## src/rtl/key_pkg.sv

```systemverilog
// Shared state encoding and millisecond timing helper for the key click classifier.
package key_pkg;

    localparam logic [2:0] ST_IDLE   = 3'd0;
    localparam logic [2:0] ST_PRESS1 = 3'd1;
    localparam logic [2:0] ST_WAIT2  = 3'd2;
    localparam logic [2:0] ST_PRESS2 = 3'd3;
    localparam logic [2:0] ST_LONG   = 3'd4;

    function automatic int ms_to_cycles(input int freq_mhz, input int ms);
        return freq_mhz * 1000 * ms;
    endfunction

endpackage

```

## src/rtl/key_click_classifier_ms_timer.sv

```systemverilog
// ms_timer: prescaler producing a 1 ms tick plus a saturating millisecond counter.
// Latency: ms_tick is decoded from the registered prescaler; clr takes effect on the next cycle.
// Backpressure: none; free-running whenever clr is low.
module ms_timer
    import key_pkg::*;
#(
    parameter int CLK_FREQ_MHZ = 100,
    parameter int MAX_MS       = 1000
) (
    input  logic                          clk,
    input  logic                          rst,
    input  logic                          clr,
    output logic                          ms_tick,
    output logic [$clog2(MAX_MS+1)-1:0]   ms_cnt
);

    localparam int PRE_MAX = ms_to_cycles(CLK_FREQ_MHZ, 1) - 1;
    localparam int PRE_W   = $clog2(PRE_MAX + 1);
    localparam int CNT_W   = $clog2(MAX_MS + 1);

    logic [PRE_W-1:0] pre;

    assign ms_tick = (pre == PRE_W'(PRE_MAX));

    // Counter saturates so a long stay in one state never wraps into a false timeout.
    always_ff @(posedge clk) begin
        if (rst || clr) begin
            pre    <= '0;
            ms_cnt <= '0;
        end else if (ms_tick) begin
            pre <= '0;
            if (ms_cnt != CNT_W'(MAX_MS)) begin
                ms_cnt <= ms_cnt + CNT_W'(1);
            end
        end else begin
            pre <= pre + PRE_W'(1);
        end
    end

endmodule

```

## src/rtl/key_click_classifier.sv

```systemverilog
// key_click_classifier: turns debounced press/release pulses into click, double-click and long-press events.
// Latency: every output is registered; pulses appear the cycle after the triggering pulse or timeout.
// Backpressure: none; optional auto-repeat in LONG is built only when KEY_REPEAT_EN is defined.
module key_click_classifier
    import key_pkg::*;
#(
    parameter int CLK_FREQ_MHZ = 100,
    parameter int LONG_MS      = 1000,
    parameter int DOUBLE_MS    = 300,
    parameter int REPEAT_MS    = 100
) (
    input  logic clk,
    input  logic rst,
    input  logic key_down_one_time,
    input  logic key_up_one_time,
    output logic single_click,
    output logic double_click,
    output logic long_press,
    output logic long_release,
    output logic long_hold,
    output logic key_repeat
);

    localparam int ST_MAX_MS = (LONG_MS > DOUBLE_MS) ? LONG_MS : DOUBLE_MS;
    localparam int ST_W      = $clog2(ST_MAX_MS + 1);
    localparam logic [ST_W-1:0] LONG_LAST = ST_W'(LONG_MS - 1);
    localparam logic [ST_W-1:0] DBL_LAST  = ST_W'(DOUBLE_MS - 1);

    logic [2:0]      state;
    logic [2:0]      state_nxt;
    logic            st_tick;
    logic [ST_W-1:0] st_cnt;
    logic            down_ok;
    logic            up_ok;
    logic            press_tmo;
    logic            wait_tmo;
    logic            sc_nxt;
    logic            dc_nxt;
    logic            lp_nxt;
    logic            lr_nxt;

    // Simultaneous press and release is illegal upstream; neither is honoured.
    assign down_ok   = key_down_one_time & ~key_up_one_time;
    assign up_ok     = key_up_one_time & ~key_down_one_time;
    assign press_tmo = st_tick && (st_cnt == LONG_LAST);
    assign wait_tmo  = st_tick && (st_cnt == DBL_LAST);

    ms_timer #(
        .CLK_FREQ_MHZ(CLK_FREQ_MHZ),
        .MAX_MS      (ST_MAX_MS)
    ) u_state_timer (
        .clk    (clk),
        .rst    (rst),
        .clr    (state_nxt != state),
        .ms_tick(st_tick),
        .ms_cnt (st_cnt)
    );

    always_comb begin
        state_nxt = state;
        sc_nxt    = 1'b0;
        dc_nxt    = 1'b0;
        lp_nxt    = 1'b0;
        lr_nxt    = 1'b0;
        case (state)
            ST_IDLE: begin
                if (down_ok) state_nxt = ST_PRESS1;
            end
            ST_PRESS1: begin
                if (up_ok) begin
                    state_nxt = ST_WAIT2;
                end else if (press_tmo && !key_down_one_time) begin
                    state_nxt = ST_LONG;
                    lp_nxt    = 1'b1;
                end
            end
            ST_WAIT2: begin
                if (down_ok) begin
                    state_nxt = ST_PRESS2;
                end else if (wait_tmo && !key_up_one_time) begin
                    state_nxt = ST_IDLE;
                    sc_nxt    = 1'b1;
                end
            end
            ST_PRESS2: begin
                if (up_ok) begin
                    state_nxt = ST_IDLE;
                    dc_nxt    = 1'b1;
                end
            end
            ST_LONG: begin
                if (up_ok) begin
                    state_nxt = ST_IDLE;
                    lr_nxt    = 1'b1;
                end
            end
            default: state_nxt = ST_IDLE;
        endcase
    end

    always_ff @(posedge clk) begin
        if (rst) begin
            state        <= ST_IDLE;
            single_click <= 1'b0;
            double_click <= 1'b0;
            long_press   <= 1'b0;
            long_release <= 1'b0;
            long_hold    <= 1'b0;
        end else begin
            state        <= state_nxt;
            single_click <= sc_nxt;
            double_click <= dc_nxt;
            long_press   <= lp_nxt;
            long_release <= lr_nxt;
            long_hold    <= (state_nxt == ST_LONG);
        end
    end

`ifdef KEY_REPEAT_EN
    localparam int RP_W = $clog2(REPEAT_MS + 1);
    localparam logic [RP_W-1:0] REP_LAST = RP_W'(REPEAT_MS - 1);

    logic            rp_tick;
    logic [RP_W-1:0] rp_cnt;
    logic            rp_fire;

    assign rp_fire = (state == ST_LONG) && rp_tick && (rp_cnt == REP_LAST);

    // Held in clear outside LONG so the first period starts exactly at LONG entry.
    ms_timer #(
        .CLK_FREQ_MHZ(CLK_FREQ_MHZ),
        .MAX_MS      (REPEAT_MS)
    ) u_repeat_timer (
        .clk    (clk),
        .rst    (rst),
        .clr    ((state != ST_LONG) || rp_fire),
        .ms_tick(rp_tick),
        .ms_cnt (rp_cnt)
    );

    always_ff @(posedge clk) begin
        if (rst) begin
            key_repeat <= 1'b0;
        end else begin
            key_repeat <= rp_fire && (state_nxt == ST_LONG);
        end
    end
`else
    assign key_repeat = 1'b0;
`endif

endmodule
```

## config.mk

```make
export PLATFORM = ihp-sg13g2
export DESIGN_NAME = key_click_classifier
export DESIGN_NICKNAME = d
export VERILOG_FILES = /design/src/rtl/key_pkg.sv /design/src/rtl/key_click_classifier_ms_timer.sv /design/src/rtl/key_click_classifier.sv
export SDC_FILE = /design/constraint.sdc
export NUM_CORES = 1
export LEC_CHECK = 0
export ABC_AREA = 1
export BUFFER_PORTS_ARGS = -buffer_cell sg13g2_buf_2
export CAP_MARGIN = 20
export CORE_ASPECT_RATIO = 1.25
export CORE_UTILIZATION = 45
export CTS_CLUSTER_DIAMETER = 100
export DETAILED_ROUTE_END_ITERATION = 8
export PLACE_DENSITY = 0.63
export REMOVE_ABC_BUFFERS = 1
export SLEW_MARGIN = 20
export SYNTH_ARGS = -nofsm -noshare
export SYNTH_HDL_FRONTEND = slang
export SYNTH_SLANG_ARGS = --single-unit
```

## constraint.sdc

```tcl
create_clock -name clk -period 1.8 [get_ports clk]
set_input_delay 0.18 -clock clk [delete_from_list [all_inputs] [get_ports clk]]
set_output_delay 0.18 -clock clk [all_outputs]
set_load 0.05 [all_outputs]
```

[Word level (Yosys, flattened, before mapping)]
Cells that the tools add are included.
W data, S select, Z words.
Cells by class
  add/subtract/negate cells: 2
  equality and inequality tests: 10
  multiplexer cells: 10
  bitwise operators: 8
  reduce and logical (&&, ||, !) cells: 15
Operators with widths (count)
  $mux W3: 6
  $add A17 B1 Y17 const B: 1
  $eq A17 B17 Y1 const B: 1
  $pmux W3 S4: 1
  $add A10 B1 Y10 const B: 1
  $eq A10 B10 Y1 const B: 1
  $eq A10 B9 Y1 const B: 1
  $ne A10 B10 Y1 const B: 1
  $reduce_or A2 Y1: 4
  $eq A3 B2 Y1 const B: 2
  $eq A3 B3 Y1 const B: 2
  $not A1 Y1: 6
  $reduce_or A3 Y1: 2
  $logic_and A1 B1 Y1: 4
  $eq A3 B1 Y1 const B: 1
  $logic_not A3 Y1: 1
  $mux W1: 3
  $ne A3 B3 Y1: 1
  $and A1 B1 Y1: 2
  $logic_not A1 Y1: 2
  $reduce_and A2 Y1: 1
  $logic_or A1 B1 Y1: 1
Storage, ports and cells
  bits in registers: 35
  input bits: 4
  output and inout bits: 6
  logic and storage cells: 53

[Longest topological paths before layout]
Gate-level depths: netlist (run 1).
  depth in word-level cells: 9
  mapped depth: 13
  gate-level depth less buffers: 12

[Cells and area by module]
Synthesis (run 1) repeated with hierarchy kept, for this count alone.
Second synthesis, totals
  cell total of the unflattened synthesis: 240
  area, all modules: 3436.5 um^2
Modules (own cells, without submodules)
  ms_timer: times used 1, cells an instance 166, area each 2505.7 um^2
  key_click_classifier: times used 1, cells an instance 74, area each 930.8 um^2

[Least setup slack after synthesis (run 1)]
Ideal clock, no wire load.
  path kind: reg-to-reg
  from: register long_hold (netlist name)
  to: register u_state_timer.pre[10]
  library setup time: 0.129 ns
  arrival time: 1.239 ns
  required time: 1.671 ns
  slack: 0.431 ns
  stages on the path, launching flop included: 14
  path through: dfrbpq_1 -> inv_1 -> nor3_1 -> inv_1 -> nor2_1 -> inv_1 -> a21oi_1 -> nand3_1 -> nor2b_1 -> nand2_2 -> nor2_2 -> inv_2 -> buf_8 -> nor3_1
RTL lines
  end signal, assigned: line key_click_classifier_ms_timer.sv:36  | pre <= pre + PRE_W'(1);
  end, declared: line key_click_classifier_ms_timer.sv:21  | logic [PRE_W-1:0] pre;

[Worst setup path in the final report (run 1)]
  from: register u_state_timer.pre[9]
  to: register u_state_timer.pre[13]
Between the ends
  cells in the longest elaborated chain, start to end: 9
  elaborated cells on any way between the ends: 14
Ends and longest elaborated chain
  $eq A17 B17 Y1: line key_click_classifier_ms_timer.sv:23  | assign ms_tick = (pre == PRE_W'(PRE_MAX));
  $logic_and A1 B1 Y1 (on tied branches): line key_click_classifier.sv:45, key_click_classifier.sv:46
  $logic_and A1 B1 Y1 (on tied branches): line key_click_classifier.sv:72, key_click_classifier.sv:80
  $mux W3 (on tied branches): line key_click_classifier.sv:72, key_click_classifier.sv:80
  $mux W3 (on tied branches): line key_click_classifier.sv:70, key_click_classifier.sv:78
  $pmux W3 S4: line key_click_classifier.sv:65  | case (state)
  $ne A3 B3 Y1: line key_click_classifier.sv:54  | .clr (state_nxt != state),
  $logic_or A1 B1 Y1: line key_click_classifier_ms_timer.sv:27  | if (rst || clr) begin
  $reduce_or A2 Y1 (no source line)
Several ways; a longest one is shown, not always the timed one.
A chain may end at the register's enable or synchronous reset.

==> results of run 1 <==
-- per-layer routing --
metal	global-route usage [%]	up-vias
Metal5	0	-
Metal4	0	0
Metal3	7.431	21
Metal2	13.22	635
Metal1	-	843
-- area by class of cell --
type	instances	area share, %
clock buffer	9	3.453
multi-input combinational	146	36.31
inverter	43	6.283
tie	35	6.715
clock inverter	6	0.8633
sequential	34	44.03
timing repair buffer	10	2.350
-- worst max path at each step --
stage	endpoint	depth (start not counted)
after floorplan	u_state_timer.pre[10]$_SDFF_PP0_	12
after detailed placement	u_state_timer.pre[13]$_SDFF_PP0_	11
after CTS	u_state_timer.pre[13]$_SDFF_PP0_	11
after global placement	u_state_timer.pre[13]$_SDFF_PP0_	11
after global routing	u_state_timer.pre[10]$_SDFF_PP0_	13
final	u_state_timer.pre[13]$_SDFF_PP0_	12
-- cells by family (layout without fill, tap and decap cells) --
kind of cell           Yosys count  after routing  synth area share (%)
AO/OA/AOI/OAI                   14             14                 3.975
AND/OR/NAND/NOR                126            126                 34.64
buffers and inverters           46             68                 8.333
flip-flops                      34             34                 50.00
XOR/XNOR                         6              6                 2.614
other                            2             35                0.4357
-- state kept, by name, summed over array words and instances (netlist names) --
| register | cells |
|---|---|
| double_click | 1 |
| long_press | 1 |
| long_release | 1 |
| u_state_timer.pre | 17 |
| u_state_timer.ms_cnt | 10 |
| state | 2 |
| single_click | 1 |
| long_hold | 1 |
-- synthesized netlist by cell type --
cell	number	area [um^2]
nand2_2	2	21.77
nand2b_1	2	18.14
or4_1	1	14.52
dfrbpq_1	34	1666
tielo	1	7.258
buf_1	1	7.258
nand4_1	9	97.98
nor2b_1	1	9.072
a22oi_1	1	10.85
and3_1	2	25.40
nor2_1	38	275.8
inv_1	41	223.2
nor4_2	1	21.77
a21o_1	1	12.70
nor3_1	27	244.9
nand2_1	13	94.35
inv_2	2	14.52
xor2_1	1	14.52
a21oi_1	11	99.79
nor4_1	4	43.55
buf_8	1	23.59
nor2_2	4	43.55
buf_2	1	9.072
tiehi	1	7.258
xnor2_1	5	72.58
o21ai_1	1	9.072
nand3_1	16	145.2
nor3_2	6	97.98
-- power breakdown --
group | internal, mW | switching [mW]
clock network | 0.193 | 0.185
registers | 1.03 | 0.00381
logic | 0.0100 | 0.0322
total | 1.23 | 0.221
-- through the flow --
stage,hold WS [ps],power [mW],utilization (%),cells,setup slack [ps]
floorplan,232.7,1.074,-,258,368.7
global placement,281.6,1.086,50.16,268,165.7
detailed placement,288.5,1.086,50.16,268,169.3
CTS,104.4,1.472,52.43,283,155.2
global route,100.1,1.517,52.45,283,28.24
finish,111.8,1.453,52.45,283,242.1
-- critical path, delay by kind of cell (launching register included) --
family,cells,cell delay (ps)
buffers and inverters,3,310
DFF,1,210
and+or+nand+nor,9,930
==> flow_metrics.env, run 1 <==
export IMPL_core_area_um2=7212
export IMPL_routabilityCongestion=0.4355
export IMPL_antenna_found_initial=0
export IMPL_required_ps=1910
export IMPL_grt_max_degree=9
export IMPL_synthCells=228
export IMPL_max_vdd_ir_drop_uv=4294
export IMPL_drv_fanout=0
export IMPL_cts_setup_buffers=0
export IMPL_maxSlewViolCount=0
export IMPL_min_path_type="input pin to register"
export IMPL_startpoint_type="register"
export IMPL_nWellTaps=0
export IMPL_syn_to_final_growth_pct=13.56
export IMPL_dieArea_um2=14690
export IMPL_skew_ps=2.211
export IMPL_synth_distinct_cells=28
export IMPL_hold_end="state[0]$_SDFF_PP0_"
export IMPL_place_area_um2=3618
export IMPL_vias=1499
export IMPL_clockBufferDepth=2
export IMPL_drt_metal2_wl_mm=2.626
export IMPL_drive_gt1_share_pct=11.66
export IMPL_wl_metal3_mm=1.886
export IMPL_numCtsBuffers=9
export IMPL_worst_pin_slew_ps=296.3
export IMPL_critPathCaptureType="register"
export IMPL_routed_top_layer="Metal4"
export IMPL_synth_warnings=1
export IMPL_wl_per_cell_um=16.25
export IMPL_syn_mean_instance_area_um2=14.61
export IMPL_grt_use_total_pct=5.004
export IMPL_die_x_um=112.0
export IMPL_first_global_vias=1499
export IMPL_rsz0062_at_grt="no"
export IMPL_netlist_area_um2=3331
export IMPL_synth_seq_area_share_pct=50.00
export IMPL_clkTransAtPathRegs_ps=40
export IMPL_min_period_over_period_pct=86.55
export IMPL_start_util_pct=46.19
export IMPL_grt_pass1_wl_mm=8.042
export IMPL_detail_route_first_pass_iterations=4
export IMPL_cts_tree="built"
export IMPL_r2r_slack_ps=240
export IMPL_timing_max_cap_violations=0
export IMPL_cts_repair_resized=0
export IMPL_ys_ff_latch=34
export IMPL_fp_row_count=25
export IMPL_hp_start="rst"
export IMPL_power_density_nw_per_um2=384.0
export IMPL_worstPathArrival_ps=1670
export IMPL_ant_nets=0
export IMPL_via_per_inst=5.297
export IMPL_critPathMaxStageDelay_ps=210
export IMPL_max_slew_margin_pct=88.18
export IMPL_p_leak_nw=218.8
export IMPL_regArea_um2=1666
export IMPL_finalHoldViolCount=0
export IMPL_min_period_ps=1558
export IMPL_final_nets=283
export IMPL_root_buffer="buf_4"
export IMPL_clk_latency_ps=230
export IMPL_rr_worst_depth=12
export IMPL_crit_type="register to register"
export IMPL_drtIter0Drc=51
export IMPL_layout_commonest_cell="inv_1"
export IMPL_fmax_mhz=641.9
export IMPL_setup_viol=0
export IMPL_finalWirelength_mm=4.598
export IMPL_critPathLaunch="u_state_timer.pre[9]$_SDFF_PP0_"
export IMPL_cpMaxStageDelayCell="dfrbpq_1"
export IMPL_cts_hold_buf=0
export IMPL_hpwl_mm=3.529
export IMPL_io_pins=10
export IMPL_drcViolationCount=0
export IMPL_nFillCells=442
export IMPL_cp_max_fo=8
export IMPL_cts_max_level=3
export IMPL_final_setup_tns_ps=0
export IMPL_wl_metal4_um=85
export IMPL_worstPathCellList="nand2_1 > inv_1 > nand4_1 > nor2_2 > nand3_1 > nand2b_1 > nor2b_1 > nand2_2 > nor2_2 > inv_2 > buf_2 > nor3_1"
export IMPL_cts_sinks=34
export IMPL_die_height_um=131.2
export IMPL_status="finished clean"
export IMPL_timing_rr_end="u_state_timer.pre[13]$_SDFF_PP0_"
export IMPL_layout_common_cells="47 x inv_1, 38 x nor2_1, 34 x dfrbpq_1, 34 x tiehi, 27 x nor3_1"
export IMPL_holdPathStages=2
export IMPL_r2r_start="u_state_timer.pre[9]$_SDFF_PP0_"
export IMPL_cpMostUsedCell="nor2_2"
export IMPL_design_area_um2=3783
export IMPL_globalRoute_totalOverflow=0
export IMPL_multi_input_area_um2=1374
export IMPL_num_antenna_cells=0
export IMPL_portBuffers=8
(Power assumes the default switching activity.)
==> inputs of run 2 (changes only) <==
RECOVER_POWER = 25   (was default)
==> flow_metrics.env, run 2 (synthesis results as in run 1) <==
export IMPL_p_sw_mw=0.2206
export IMPL_min_period_over_period_pct=88.39
export IMPL_place_inst=268
export IMPL_cts_hold_buf=0
export IMPL_critPathMaxStageDelay_ps=210
export IMPL_drive_gt1_share_pct=9.541
export IMPL_crit_type="register to register"
export IMPL_layout_common_cells="47 x inv_1, 39 x nor2_1, 34 x dfrbpq_1, 34 x tiehi, 27 x nor3_1"
export IMPL_via_per_inst=5.290
export IMPL_setup_viol=0
export IMPL_fp_row_count=25
export IMPL_vias=1497
export IMPL_largest_registers="u_state_timer.pre x17, u_state_timer.ms_cnt x10, state x2"
export IMPL_r2r_start="u_state_timer.pre[9]$_SDFF_PP0_"
export IMPL_status="finished clean"
export IMPL_place_area_um2=3618
export IMPL_min_period_ps=1591
export IMPL_timing_max_cap_violations=0
export IMPL_layout_commonest_cell="inv_1"
export IMPL_clock_power_share_pct=26.0
export IMPL_hpwl_mm=3.529
export IMPL_root_buffer="buf_4"
export IMPL_first_global_vias=1499
export IMPL_path_delay_family="simple AND/OR/NAND/NOR gates"
export IMPL_die_x_um=112.0
export IMPL_skew_ps=2.211
export IMPL_num_antenna_cells=0
export IMPL_globalRoute_totalOverflow=0
export IMPL_core_area_um2=7212
export IMPL_final_core_util_pct=52.28
export IMPL_routabilityCongestion=0.4355
export IMPL_maxSlewViolCount=0
export IMPL_grt_pass1_wl_mm=8.042
export IMPL_p_int_mw=1.232
export IMPL_cpMaxStageDelayCell="dfrbpq_1"
export IMPL_final_setup_tns_ps=0
export IMPL_numCtsBuffers=9
export IMPL_required_ps=1910
export IMPL_swShare_pct=15.19
export IMPL_worstPathArrival_ps=1700
export IMPL_wl_per_cell_um=16.22
export IMPL_cts_max_level=3
export IMPL_dpl_worst_slack_ps=169.3
export IMPL_cts_sinks=34
export IMPL_cts_tree="built"
export IMPL_finalWirelength_mm=4.590
export IMPL_antenna_found_initial=0
export IMPL_fmax_mhz=628.5
export IMPL_drtIter0Drc=45
export IMPL_seq_power_share_pct=71.1
export IMPL_startpoint_type="register"
export IMPL_design_area_um2=3770
export IMPL_drt_metal2_wl_mm=2.615
export IMPL_drcViolationCount=0
export IMPL_nWellTaps=0
export IMPL_finalPower_mw=1.453
export IMPL_finalWorstSetupSlack_ps=209.0
export IMPL_p_leak_nw=218.6
export IMPL_largest_reg_flops=17
export IMPL_rsz0062_at_grt="no"
export IMPL_min_path_type="input pin to register"
export IMPL_drv_fanout=0
export IMPL_worstPathCellList="nand2_1 > inv_1 > nand4_1 > nor2_1 > nand3_1 > nand2b_1 > nor2b_1 > nand2_2 > nor2_2 > inv_2 > buf_2 > nor3_1"
export IMPL_grt_max_degree=9
export IMPL_clockBufferDepth=2
export IMPL_clkTransAtPathRegs_ps=40
export IMPL_power_density_nw_per_um2=385.3
export IMPL_syn_to_final_growth_pct=13.18
export IMPL_max_vdd_ir_drop_uv=3995
export IMPL_power_frac_comb_pct=2.9
export IMPL_finalHoldViolCount=0
export IMPL_wl_metal4_um=85
export IMPL_portBuffers=8
export IMPL_io_pins=10
export IMPL_hp_start="rst"
export IMPL_top_register="u_state_timer.pre"
export IMPL_cp_max_fo=8
export IMPL_cts_setup_buffers=0
export IMPL_final_nets=283
export IMPL_critPathCaptureType="register"
export IMPL_fin_cells=283
export IMPL_fin_hold_ws_ps=111.8
export IMPL_wl_metal3_mm=1.890
export IMPL_critPathLaunch="u_state_timer.pre[9]$_SDFF_PP0_"
export IMPL_dieArea_um2=14690
export IMPL_ant_nets=0
export IMPL_max_slew_margin_pct=88.18
export IMPL_crit_buf_inv=3
export IMPL_detail_route_first_pass_iterations=4
export IMPL_worst_pin_slew_ps=296.3
export IMPL_grt_use_total_pct=5.004
export IMPL_start_util_pct=46.19
export IMPL_die_height_um=131.2
export IMPL_clk_latency_ps=230
-- run 2: power by group through the flow --
| stage | logic (mW) | clock network [mW] | registers (mW) |
|---|---|---|---|
| after floorplan | 0.0296 | 0 | 1.04 |
| after global placement | 0.0415 | 0 | 1.04 |
| after detailed placement | 0.0415 | 0 | 1.04 |
| after CTS | 0.0415 | 0.398 | 1.03 |
| after global routing | 0.0491 | 0.437 | 1.03 |
| final | 0.0423 | 0.377 | 1.03 |
-- run 2: layout make-up --
type                       instances  area (um^2)
tie                               35        254.0
fill                             444         3442
inverter                          43        237.7
clock buffer                       9        130.6
clock inverter                     6        32.66
multi-input combinational        146         1370
timing repair buffer              10        79.83
sequential                        34         1666
-- run 2: final timing paths --
check                                      to  slack, ps  cells after the start
max          u_state_timer.pre[13]$_SDFF_PP0_        210                     12
min                       state[0]$_SDFF_PP0_        110                      2
max reg2reg  u_state_timer.pre[13]$_SDFF_PP0_        210                     12
min reg2reg   u_state_timer.pre[0]$_SDFF_PP0_        300                      1
-- run 2: layer usage --
metal	track usage [%]	part of all wire (%)
Metal5	0	0
Metal4	0	1.9
Metal3	7.431	41
Metal2	13.22	57
-- run 2: repair_timing --
| item | CTS | global route |
|---|---|---|
| resized for setup | 0 | 1 |
| setup endpoints to repair | 0 | 8 |
| hold endpoints to repair | 0 | 0 |
